File: src/rtl/stk_pipe_al.sv
`default_nettype none
// +--------------------------------------------------------------------------+
// | stk_pipe_al : stack-pipeline line allocator. Circular free list of line  |
// | pointers, self-initialised after reset, one alloc and one free per cycle.|
// | Optional macro STK_AL_BYPASS_EN forwards a free straight to an alloc     |
// | when the list is empty.                                                  |
// | Revision: 1.0                                                            |
// +--------------------------------------------------------------------------+
module stk_pipe_al #(
  parameter int LINES_N = 16,
  parameter int PTR_W   = $clog2(LINES_N)
) (
  input  logic             clk,
  input  logic             arst,
  input  logic             i_alloc,
  output logic             o_alloc_vld_r,
  output logic [PTR_W-1:0] o_alloc_ptr_r,
  input  logic             i_free,
  input  logic [PTR_W-1:0] i_free_ptr,
  output logic             o_empty_r,
  output logic             o_busy_r,
  output logic [PTR_W:0]   o_count_r,
  output logic [1:0]       o_err_r
);

  localparam logic [PTR_W:0]   c_FULL_CNT = (PTR_W+1)'(LINES_N);
  localparam logic [PTR_W-1:0] c_LAST_K   = PTR_W'(LINES_N - 1);

  typedef enum logic [0:0] {
    ST_INIT = 1'b0,
    ST_RUN  = 1'b1
  } state_t;

  state_t           r_state;
  state_t           w_state_nxt;
  logic [PTR_W-1:0] r_k;
  logic [PTR_W-1:0] r_rd;
  logic [PTR_W-1:0] r_wr;
  logic [PTR_W-1:0] r_mem [LINES_N];

  logic             w_init_done;
  logic             w_cnt_zero;
  logic             w_cnt_full;
  logic             w_bypass;
  logic             w_alloc_ok;
  logic             w_free_ok;
  logic             w_underflow;
  logic             w_overflow;
  logic [PTR_W:0]   w_count_nxt;

  assign w_init_done = (r_k == c_LAST_K);
  assign w_cnt_zero  = (o_count_r == '0);
  assign w_cnt_full  = (o_count_r == c_FULL_CNT);

`ifdef STK_AL_BYPASS_EN
  // Empty list with a concurrent free: hand the freed line straight back.
  assign w_bypass = i_alloc & i_free & w_cnt_zero;
`else
  assign w_bypass = 1'b0;
`endif

  // A free at full is only legal when an alloc vacates a slot the same cycle.
  assign w_alloc_ok  = i_alloc & ~w_cnt_zero;
  assign w_free_ok   = i_free & ~w_bypass & (~w_cnt_full | i_alloc);
  assign w_underflow = i_alloc & w_cnt_zero & ~w_bypass;
  assign w_overflow  = i_free & w_cnt_full & ~i_alloc;
  assign w_count_nxt = o_count_r
                     + {{PTR_W{1'b0}}, w_free_ok}
                     - {{PTR_W{1'b0}}, w_alloc_ok};

  always_ff @(posedge clk or posedge arst) begin
    if (arst) begin
      r_state <= ST_INIT;
    end else begin
      r_state <= w_state_nxt;
    end
  end

  always_comb begin
    w_state_nxt = r_state;
    case (r_state)
      ST_INIT: if (w_init_done) w_state_nxt = ST_RUN;
      ST_RUN:  w_state_nxt = ST_RUN;
      default: w_state_nxt = ST_INIT;
    endcase
  end

  // Free-list storage; contents are rebuilt by INIT, so no reset is needed.
  always_ff @(posedge clk) begin
    if (r_state == ST_INIT) begin
      r_mem[r_k] <= r_k;
    end else if (w_free_ok) begin
      r_mem[r_wr] <= i_free_ptr;
    end
  end

  always_ff @(posedge clk or posedge arst) begin
    if (arst) begin
      r_k           <= '0;
      r_rd          <= '0;
      r_wr          <= '0;
      o_alloc_vld_r <= 1'b0;
      o_alloc_ptr_r <= '0;
      o_empty_r     <= 1'b1;
      o_busy_r      <= 1'b1;
      o_count_r     <= '0;
      o_err_r       <= 2'b00;
    end else begin
      o_alloc_vld_r <= 1'b0;
      case (r_state)
        ST_INIT: begin
          r_k <= r_k + 1'b1;
          if (i_alloc) o_err_r[0] <= 1'b1;
          if (i_free)  o_err_r[1] <= 1'b1;
          if (w_init_done) begin
            o_count_r <= c_FULL_CNT;
            r_rd      <= '0;
            r_wr      <= '0;
            o_empty_r <= 1'b0;
            o_busy_r  <= 1'b0;
          end
        end
        ST_RUN: begin
          if (w_bypass) begin
            o_alloc_vld_r <= 1'b1;
            o_alloc_ptr_r <= i_free_ptr;
          end else if (w_alloc_ok) begin
            o_alloc_vld_r <= 1'b1;
            o_alloc_ptr_r <= r_mem[r_rd];
            r_rd          <= r_rd + 1'b1;
          end
          if (w_free_ok) r_wr <= r_wr + 1'b1;
          o_count_r <= w_count_nxt;
          o_empty_r <= (w_count_nxt == '0);
          if (w_underflow) o_err_r[0] <= 1'b1;
          if (w_overflow)  o_err_r[1] <= 1'b1;
        end
        default: ;
      endcase
    end
  end

endmodule
`default_nettype wire

File: config.mk
export PLATFORM = asap7
export DESIGN_NAME = stk_pipe_al
export DESIGN_NICKNAME = d
export VERILOG_FILES = /design/src/rtl/stk_pipe_al.sv
export SDC_FILE = /design/constraint.sdc
export NUM_CORES = 1
export LEC_CHECK = 0
export BUFFER_PORTS_ARGS = -buffer_cell BUFx4_ASAP7_75t_R
export CAP_MARGIN = 10
export CORE_MARGIN = 1
export CORE_UTILIZATION = 50
export CORNER = BC
export DETAILED_ROUTE_END_ITERATION = 6
export HOLD_SLACK_MARGIN = 12.0
export PLACE_DENSITY = 0.7
export SYNTH_ARGS = -nofsm -noshare
export SYNTH_HDL_FRONTEND = slang
export SYNTH_SLANG_ARGS = --single-unit
File: constraint.sdc
# times in ps, capacitances in fF
create_clock -name clk -period 270 [get_ports clk]
set_clock_uncertainty 20 [all_clocks]
set_input_delay 54 -clock clk [delete_from_list [all_inputs] [get_ports clk]]
set_output_delay 54 -clock clk [all_outputs]
set_load 1 [all_outputs]
# [Yosys cells after proc, flatten, opt, wreduce, memory -nomap -nowiden]
# Memories as Yosys holds them, arrays and structs flattened. A register that Yosys moved wholly into a read port is not among the register bits.
# Cells that the tools add are included.
[word_totals] mem_bits_ro=0 register_bits=23 out_inout_bits=14 latch_bits=0 elab_cells=69 n_memories=1 input_bits=8 mem_bits_rw=64
[memory_table] memory="r_mem" words=16 word_bits=4 read_ports=1 rd_ports_with_merged_regs=1 wr=1 line="39" source="logic [PTR_W-1:0] r_mem [LINES_N];"
[op_classes] mux=25 n_lt_le_gt_ge=0 eq_ne=9 n_shift=0 n_addsub=5 bitwise_logic=10 n_reduce_logical=9 n_mul=0 div=0
[ops] cell="$mux W4" count=5
[ops] cell="$pmux W4 S2" count=2
[ops] cell="$mux W1" count=13
[ops] cell="$add A4 B1 Y4 const B" count=3
[ops] cell="$reduce_and A2 Y1" count=6
[ops] cell="$logic_not A5 Y1" count=2
[ops] cell="$pmux W5 S2" count=1
[ops] cell="$ne A2 B1 Y1 const B" count=4
[ops] cell="$ne A2 B2 Y1 const B" count=3
[ops] cell="$add A5 B1 Y5" count=1
[ops] cell="$and A1 B1 Y1" count=5
[ops] cell="$eq A5 B5 Y1 const B" count=1
[ops] cell="$mux W5" count=1
[ops] cell="$sub A5 B1 Y5" count=1
[ops] cell="$eq A4 B4 Y1 const B" count=1
[ops] cell="$not A1 Y1" count=4
[ops] cell="$pmux W1 S2" count=2
[ops] cell="$pmux W2 S2" count=1
[ops] cell="$reduce_or A4 Y1" count=1
[ops] cell="$or A1 B1 Y1" count=1

# [Depth between registers and ports, before layout]
# Gate-level depths: netlist (run 1).
[logic_depth] word_depth=9 mapped_depth=9

# [Least setup slack after synthesis (run 1)]
# Ideal clock, no wire load.
[synth_timing] path_type="reg-to-reg" startpoint="register o_count_r[1]" endpoint="register o_empty_r" slack_ps=-10.6 t_arrival_ps=245.7 required_ps=235.1 n_path_buf=1 path_stages_with_launch=10 period_less_slack_ps=280.6 path_cell_list="DFFASRHQNx1 > BUFx4f > AND5x1 > OR3x1 > FAx1 > OR4x1 > OA21x2 > XNOR2x2 > AND4x1 > AO32x1"
[synth_between] elab_chain_len=8 word_cells_on_any_way=11 classes_between="add/sub (2); eq/ne (1); mux (1); bitwise (5); reduce/logical (2)"
[synth_lines] item="from (decl)" line="22" source="output logic [PTR_W:0] o_count_r,"
[synth_lines] item="from (signal assigned)" line="116" source="o_count_r <= c_FULL_CNT;"
[synth_lines] item="from (signal assigned)" line="133" source="o_count_r <= w_count_nxt;"
[synth_lines] item="$eq A5 B5 Y1" line="53" source="assign w_cnt_full = (o_count_r == c_FULL_CNT);"
[synth_lines] item="$not A1 Y1" line="64" source="assign w_free_ok = i_free & ~w_bypass & (~w_cnt_full | i_alloc);"
[synth_lines] item="$or A1 B1 Y1" line="64"
[synth_lines] item="$and A1 B1 Y1" line="64"
[synth_lines] item="$add A5 B1 Y5" line="68" source="+ {{PTR_W{1'b0}}, w_free_ok}"
[synth_lines] item="$sub A5 B1 Y5 (*)" line="69" source="- {{PTR_W{1'b0}}, w_alloc_ok};"
[synth_lines] item="$logic_not A5 Y1 (*)" line="134" source="o_empty_r <= (w_count_nxt == '0);"
[synth_lines] item="$pmux W1 S2 (*)" line="110" source="case (r_state)"
[synth_lines] item="to (signal assigned)" line="134"
[synth_lines] item="to (decl)" line="20" source="output logic o_empty_r,"
# Every way passes the cells marked *; elsewhere a longest branch is shown, timed or not.
# A chain may end at the register's enable or synchronous reset.

# [Final worst setup path (run 1)]
[layout_timing] startpoint="register o_count_r[0]" endpoint="register o_empty_r"
# Same word-level chain as after synthesis.

==> impl_metrics.ini, run 1 <==
[run_status]
status = finished, final reports clean

[place]
io_buffers = 21
placed_cell_area_um2 = 82.19
gp_routability_congestion = 0.5435
place_ws_ps = -5.455
hpwl_mm = 1.074

[worst_setup_path]
cp_max_fo = 4
start_kind = flop
cp.arrival_ps = 284
endpoint_kind = flop
required_ps = 288
r2r-start = o_count_r[0]
path_class = flop to flop
startpoint = o_count_r[0]

[routing]
route.detailed.drc = 0
drt-pass1-iter-count = 3
dr_total_vias = 5330
avgRoutedWirePerCell_um = 2.103
final_antenna_net_count = 0
finalWirelength_mm = 1.497
via_per_inst = 7.486
drtIter0Drc = 165

[sta]
max_clock_freq_mhz = 3766
tightest_slew_ps = 110.2
hold_viol = 0
finalSetupTns_ps = 0
setup_violations = 0
drv_slew = 0
worst_slack_ps = 4.499
grt_setup_unrepaired = false
fin_crit_ps = 265.5
period_share_pct = 98.33
relSlewSlack_pct = 65.56

[power_and_ir_drop]
p_per_area_nw_per_um2 = 32850
power_leakage_nw = 47.48
ir_drop_mv = 6.872

[yosys]
async_reset_ff_share_pct = 29.67
ys_ff_latch = 91
yosys_most_used_dff = DFFHQNx1
syn-cell-area_um2 = 76.25
yosys_warnings = 1
seq_area_frac_synth_pct = 37.90
synth.avg_cell_area_um2 = 0.1347
synth.distinct_cells = 40
synth_cells = 566

[layout]
fin_nets = 626
drive_gt1_share_pct = 31.03
design_area_um2 = 84.30
n_antenna_cell = 0
area_growth_pct = 10.56

[clock_network]
clock_sinks = 91
insertion_delay_ps = 50
cts_tree = done
clockBufferDepth = 2
clkTransAtPathRegs_ps = 21
cts-root-buf = BUFx4
cts_max_level = 3
cts_resized = 0
cts_made_buffers = 9

[global_routing]
grt_pass1_wl_mm = 2.412
grt_max_degree = 45
grtUsageTotal_pct = 9.026
grt_pass1_vias = 4888
grt-ovfl-total = 0

[hold_path]
min_from = i_alloc
worstHoldPathType = input port to flop

[floorplan]
placeableCoreArea_um2 = 149.6
fp.dieW_um = 14.35
start_util_pct = 50.97
io_pins = 22
die-area_um2 = 205.9
row_count = 45
die_y_um = 14.35

[flow_run]
drv_cap = 0
-- sequential cells by signal (all words and copies together), names as in the netlist --
| name | count |
|---|---|
| r_k | 4 |
| o_count_r | 5 |
| r_rd | 4 |
| o_alloc_vld_r | 1 |
| r_mem | 64 |
| r_state | 1 |
| o_busy_r | 1 |
| o_empty_r | 1 |
| o_alloc_ptr_r | 4 |
| o_err_r | 2 |
| r_wr | 4 |
-- cells by family (layout without fill, tap and decap cells) --
logic type      Yosys count  count (layout)  synth area share (%)
other cells               1              27               0.05736
xor+xnor                  9               9                 1.893
simple gates            178             178                 23.08
compound gates          159             159                 26.81
buf+inv                 127             157                 10.00
flops                    91              91                 37.90
fa+ha+maj                 1               1                0.2677
-- worst max-delay path: stages (launching register included) --
cell	delay [ps]
DFFASRHQNx1	54
AND5x2	32
OR3x1	17
FAx1	25
OR4x1	31
OA21x2	14
XNOR2x2	21
AND4x1	21
AO32x1	18
-- final timing paths --
path                                endpoint  slack (ps)  depth (start not counted)
worst max register to register     o_empty_r           4                          8
max in group asynchronous         o_err_r[1]         158                          4
worst min-delay path              o_err_r[0]          16                          3
min in group asynchronous             r_k[3]          17                          3
worst max-delay path               o_empty_r           4                          8
worst min register to register  r_mem[11][2]          16                          1
-- cell usage after synthesis (all sizes together), types with 7 or more instances --
cell type	number	area [µm²]
DFFASRHQN	27	10.24
NAND2	38	3.383
AO31	16	3.732
OA21	24	2.449
XNOR2	7	1.123
AND4	61	6.240
AOI21	51	5.949
AND3	14	1.225
OA211	33	3.849
INV	75	3.281
NAND3	8	1.545
AO21	11	0.9769
BUF	52	4.345
DFFHQN	64	18.66
OR3	35	3.106
AND2	12	1.050
-- final cells by class --
type                    count  area (µm²)
well taps                  90       2.624
clock inverters             3      0.2479
clock buffers              13       1.458
inverters                  75       3.281
fillers                   775       65.29
tie cells                  27       1.181
flip-flops and latches     91       28.90
multi-input cells         347       39.92
repair buffers             66       6.692
-- stage by stage --
| step | hold WS (ps) | total power, mW | utilization, % | std cells |
|---|---|---|---|---|
| 6_report | 15.96 | 2.769 | 56.35 | 712 |
| 5_1_grt | 13.94 | 2.856 | 56.35 | 712 |
| 4_1_cts | 15.47 | 2.757 | 56.18 | 709 |
| 3_5_place_dp | 16.14 | 2.461 | 54.94 | 691 |
| 3_3_place_gp | 15.96 | 2.441 | 54.94 | 691 |
| 2_1_floorplan | 15.20 | 2.267 | - | 592 |
-- power by group --
part / leakage [nW] / internal (mW) / switching, mW / total (mW)
sequential: 12.5 / 0.901 / 0.182 / 1.08
clock: 1.30 / 0.133 / 0.178 / 0.311
combinational: 33.7 / 0.713 / 0.662 / 1.37
-- layout by cell type (no fill, tap or decap), drive strengths merged, types with 27 or more instances in the layout --
master     instances
DFFHQN            64
OA211             33
INV               78
NAND2             38
TIEHI             27
BUF               79
DFFASRHQN         27
AOI21             51
AND4              61
OR3               35
-- routing by layer --
layer / wire length, µm / vias to the layer above / global-route usage, %
M7: 0 / - / 0
M6: 0 / 0 / 0
M5: 25 / 0 / 2.380
M4: 110 / 21 / 1.637
M3: 764 / 261 / 18.57
M2: 597 / 2976 / 21.15
M1: - / 2072 / -
-- timing repair --
item,in CTS,in global routing
hold buffers,2,0
setup endpoints to repair,0,1
endpoints found under the hold margin,8,0
setup buffers,0,3
Note: power is estimated with default switching activity, not from simulation.
==> run 2: changes to the inputs <==
--- a/config.mk
+++ b/config.mk
@@ -8,11 +8,11 @@
 export BUFFER_PORTS_ARGS = -buffer_cell BUFx4_ASAP7_75t_R
 export CAP_MARGIN = 10
 export CORE_MARGIN = 1
-export CORE_UTILIZATION = 50
+export CORE_UTILIZATION = 40
 export CORNER = BC
 export DETAILED_ROUTE_END_ITERATION = 6
 export HOLD_SLACK_MARGIN = 12.0
-export PLACE_DENSITY = 0.7
+export PLACE_DENSITY = 0.59
 export SYNTH_ARGS = -nofsm -noshare
 export SYNTH_HDL_FRONTEND = slang
 export SYNTH_SLANG_ARGS = --single-unit
==> run 2 against run 1 <==
  * Register-to-register slack barely moved
  * Die area rose by 21%
  * First-iteration DRC count fell by 27%
  * Wire length rose by 3.9%
  * Final area rose by 0.92%
  * Sequential power barely moved
  * Setup slack improved by 1.4 ps
  * Largest cell class unchanged
  * Highest routed layer unchanged
==> impl_metrics.ini, run 2 (same netlist as run 1, synthesis figures left out) <==
[run_status]
status = finished, final reports clean

[clock_network]
insertion_delay_ps = 50
clockBufferDepth = 2
clock_sinks = 91
cts_max_level = 3
clkTransAtPathRegs_ps = 22
cts-root-buf = BUFx4
cts_resized = 0
cts_made_buffers = 9
cts_tree = done

[flow_run]
drv_cap = 0

[layout]
multi_input_area_um2 = 39.92
final_common_cell = INVx1
area_growth_pct = 11.57
n_antenna_cell = 0
instances_no_fill = 725
drive_gt1_share_pct = 31.36
largest_reg_flops = 64
fillers = 969
final_cell_mix = INVx1 (75), DFFHQNx1 (64), AND4x1 (60)
ff_latch_area_um2 = 28.90
reg_top3 = r_mem: 64 flops, o_count_r: 5 flops
fin_nets = 629
regMostFlops = r_mem

[worst_setup_path]
start_kind = flop
path_class = flop to flop
r2r-start = o_count_r[1]
cp_max_fo = 24
path_cells = AND4x2 -> AO211x2 -> AOI22x1 -> BUFx6f -> OR3x1 -> OA21x2
crit_family = simple AND/OR/NAND/NOR gates
cp.arrival_ps = 292
critical_path.slowest_cell = DFFASRHQNx1
cp.buffers_inverters = 1
startpoint = o_count_r[1]
endpoint_kind = flop
crit_path_max_incr_delay_ps = 55
required_ps = 298

[sta]
relSlewSlack_pct = 75.49
hold_viol = 0
worst_slack_ps = 5.894
period_share_pct = 97.82
setup_violations = 0
drv_slew = 0
grt_setup_unrepaired = false
whs_ps = 15.33
fin_crit_ps = 264.1
tightest_slew_ps = 78.43
max_clock_freq_mhz = 3786

[floorplan]
row_count = 50
start_util_pct = 41.02
die_y_um = 15.81
fp.dieW_um = 15.81
die-area_um2 = 249.9
io_pins = 22
placeableCoreArea_um2 = 185.9

[routing]
drtIter0Drc = 120
avgRoutedWirePerCell_um = 2.145
via_per_inst = 7.363
drt-pass1-iter-count = 4
dr_total_vias = 5338
route.detailed.drc = 0
final_antenna_net_count = 0
finalWirelength_mm = 1.555

[place]
hpwl_mm = 1.123
gp_routability_congestion = 0.5432
io_buffers = 21
dp.cells = 705
place_ws_ps = -5.120

[global_routing]
grtUsageTotal_pct = 7.700
grt_max_degree = 44
grt_pass1_wl_mm = 2.456
grt-ovfl-total = 0
grt_pass1_vias = 4941

[power_and_ir_drop]
power_leakage_nw = 48.06
total_power_mw = 2.815
ir_drop_mv = 6.465
p_per_area_nw_per_um2 = 33090

[hold_path]
worstHoldPathType = input port to asynchronous set/reset pin
-- run 2: final cells by class --
class | count | area share [%]
tap | 100 | 3.428
timing repair buffer | 69 | 8.243
clock buffer | 13 | 1.885
clock inverter | 3 | 0.3085
multi-input combinational | 347 | 46.92
sequential | 91 | 33.97
inverter | 75 | 3.856
tie | 27 | 1.388
-- run 2: per-layer routing --
layer	vias up	GRT usage, %	wire (µm)
M7	-	0	0
M6	0	0	0
M5	0	1.933	23
M4	23	1.511	99
M3	211	15.81	795
M2	3026	18.07	637
M1	2078	-	-
-- run 2: worst min-delay path, stage by stage --
cell   delay [ps]
BUFx2          10
BUFx4          17
INVx1          29
-- run 2: worst paths after layout --
check	endpoint	slack, ps	cells past startpoint
worst max-delay path	r_mem[11][1]	6	6
worst min-delay path	r_k[1]	15	3
worst max register to register	r_mem[11][1]	6	6
worst min register to register	r_mem[15][3]	16	1
max in group asynchronous	r_k[0]	161	4
min in group clk	o_err_r[0]	16	3
-- run 2: power by group --
| group | switching, mW | total (mW) | internal, mW |
|---|---|---|---|
| clock | 0.184 | 0.339 | 0.154 |
| sequential | 0.200 | 1.10 | 0.901 |
| combinational | 0.649 | 1.38 | 0.726 |
| total | 1.03 | 2.81 | 1.78 |
-- run 2: per-stage QoR --
step / utilization, % / setup TNS (ps) / instance area (µm²)
3_5_place_dp: 44.59 / -5.120 / 82.89
3_3_place_gp: 44.59 / -3.030 / 82.89
5_1_grt: 45.76 / 0 / 85.07
2_1_floorplan: - / 0 / 77.73
4_1_cts: 45.67 / 0 / 84.90
6_report: 45.76 / 0 / 85.07
-- run 2: timing repair --
action / 4_1_cts / 5_1_grt
hold buffers: 2 / 0
setup buffers: 0 / 2
endpoints found under the hold margin: 8 / 0
endpoints found under the setup margin: 0 / 1
==> run 3: changes to the inputs <==
--- a/config.mk
+++ b/config.mk
@@ -10,9 +10,11 @@
 export CORE_MARGIN = 1
 export CORE_UTILIZATION = 40
 export CORNER = BC
+export CTS_BUF_LIST = BUFx16f_ASAP7_75t_R
 export DETAILED_ROUTE_END_ITERATION = 6
+export GPL_ROUTABILITY_DRIVEN = 1
 export HOLD_SLACK_MARGIN = 12.0
-export PLACE_DENSITY = 0.59
+export PLACE_DENSITY = 0.57
 export SYNTH_ARGS = -nofsm -noshare
 export SYNTH_HDL_FRONTEND = slang
 export SYNTH_SLANG_ARGS = --single-unit
==> constraint.sdc (replaced) <==
# times in ps, capacitances in fF
create_clock -name clk -period 250 [get_ports clk]
set_clock_uncertainty 20 [all_clocks]
set_input_delay 50 -clock clk [delete_from_list [all_inputs] [get_ports clk]]
set_output_delay 50 -clock clk [all_outputs]
set_load 1 [all_outputs]
==> run 3 against run 2 <==
  * The flow now finishes with violations (setup timing)
  * Maximum frequency up 0.42%
  * Register-to-register slack worse by 19 ps
  * Flip-flop and latch count is the same
  * Die area is the same
  * Sequential share of layout area fell by 2.8 points
  * Via count grew 4.1%
  * Count of clock-buffer cells in the layout down 3
  * Total power is 22% higher
  * Setup slack worse by 19 ps
  * Critical path depth rose by 2
  * Critical path type unchanged
==> impl_metrics.ini, run 3 (same netlist as run 1, synthesis figures left out) <==
[sta]
tightest_slew_ps = 74.83
whs_ps = 16.46
period_share_pct = 105.2
relSlewSlack_pct = 76.62
fin_crit_ps = 263.0
grt_setup_unrepaired = true
finalSetupTns_ps = -37.59
max_clock_freq_mhz = 3802
setup_violations = 11
drv_slew = 0
worst_slack_ps = -13.00
hold_viol = 0

[routing]
via_per_inst = 7.256
dr_total_vias = 5558
drt-pass1-iter-count = 4
finalWirelength_mm = 1.686
avgRoutedWirePerCell_um = 2.201
dr_wl_m3_um = 850
final_antenna_net_count = 0
m4_length_um = 105
wl_m2_um = 710
route.detailed.drc = 0
drtIter0Drc = 123

[worst_setup_path]
required_ps = 253
worstRegToRegCells = 8
path_class = flop to flop
start_kind = flop
cp.arrival_ps = 266
startpoint = o_count_r[1]
endpoint_kind = flop
cp-endpoint = o_empty_r
r2r-start = o_count_r[1]
r2r_end = o_empty_r
r2r_setup_slack_ps = -13
cp_max_fo = 4

[hold_path]
worstHoldPathCells = 1
worstHoldPathType = flop to flop

[layout]
area_growth_pct = 21.63
largest_reg_flops = 64
n_antenna_cell = 0
regMostFlops = r_mem
reg_top3 = r_mem: 64 flops, o_count_r: 5 flops
fillers = 949
final_common_cell = INVx1
finalCoreUtilization_pct = 49.89
design_area_um2 = 92.74
fin_nets = 670
instances_no_fill = 766
final_cell_mix = INVx1 (75), DFFHQNx1 (64), AND4x1 (59)
drive_gt1_share_pct = 37.54

[power_and_ir_drop]
ir_drop_mv = 8.234
total_power_mw = 3.445
power_leakage_nw = 56.44
p_per_area_nw_per_um2 = 37140

[place]
dp.cells = 712
placed_cell_area_um2 = 84.58
gp_routability_congestion = 0.5430
io_buffers = 21
place_ws_ps = -20.92
hpwl_mm = 1.146

[clock_network]
clock_sinks = 91
cts_tree = done
cts_made_buffers = 9
clkTransAtPathRegs_ps = 11
cts_max_level = 3
cts-root-buf = BUFx16f
insertion_delay_ps = 39
clockBufferDepth = 2

[run_status]
status = complete, but fails checks
violations = setup timing

[floorplan]
die_y_um = 15.81
die-area_um2 = 249.9
placeableCoreArea_um2 = 185.9
row_count = 50
io_pins = 22
start_util_pct = 41.02
fp.dieW_um = 15.81

[global_routing]
grt_pass1_vias = 4965
grt_max_degree = 44
grt_pass1_wl_mm = 2.520
grt-ovfl-total = 0
grtUsageTotal_pct = 7.902

[flow_run]
drv_cap = 0
run 3: critical path, cell delays in order, from the launching register on:
cell         delay, ps
DFFASRHQNx1         52
AND5x2              33
OR3x1               16
FAx1                23
OR4x1               30
OA21x2              14
XNOR2x2             21
AND4x1              19
AO32x1              18
run 3: worst min-delay path by stage:
stage	start	slack (ps)	endpoint
floorplan	r_mem[11][3]	15	r_mem[11][3]
global placement	r_mem[2][0]	16	r_mem[2][0]
detailed placement	r_mem[11][0]	16	r_mem[11][0]
CTS	r_mem[11][0]	17	r_mem[11][0]
global route	r_mem[9][3]	17	r_mem[9][3]
finish	r_mem[6][0]	16	r_mem[6][0]
run 3: final cells by class:
| type | count | area (µm²) | share of cell area [%] |
|---|---|---|---|
| Timing Repair Buffer | 109 | 11.74 | 12.66 |
| Tap cell | 100 | 2.916 | 3.144 |
| Multi-Input combinational cell | 348 | 41.04 | 44.25 |
| Inverter | 75 | 3.281 | 3.537 |
| Tie cell | 27 | 1.181 | 1.273 |
| Sequential cell | 91 | 28.90 | 31.16 |
| Clock buffer | 10 | 3.208 | 3.459 |
| Clock inverter | 6 | 0.4811 | 0.5188 |
run 3: metal layers:
layer  track usage, %  vias to the layer above  share of wire (%)
M3              16.23                      235                 50
M4              2.019                       19                6.2
M7                  0                        -                  0
M1                  -                     2158                  -
M5              1.537                        0                1.1
M2              18.52                     3146                 42
M6                  0                        0                  0
run 3: report_power, final:
| group | total, mW | switching [mW] | internal (mW) |
|---|---|---|---|
| combinational | 1.63 | 0.748 | 0.878 |
| sequential | 1.20 | 0.219 | 0.981 |
| clock | 0.620 | 0.244 | 0.376 |
| total | 3.44 | 1.21 | 2.23 |
run 3: what timing repair did:
item                       CTS  global route
hold buffers                 2             0
gates cloned                 1             4
setup endpoints to repair   57            49
setup buffers                5            27
pin swaps                   11            20
gates resized for setup      5            18
hold endpoints to repair     7             0
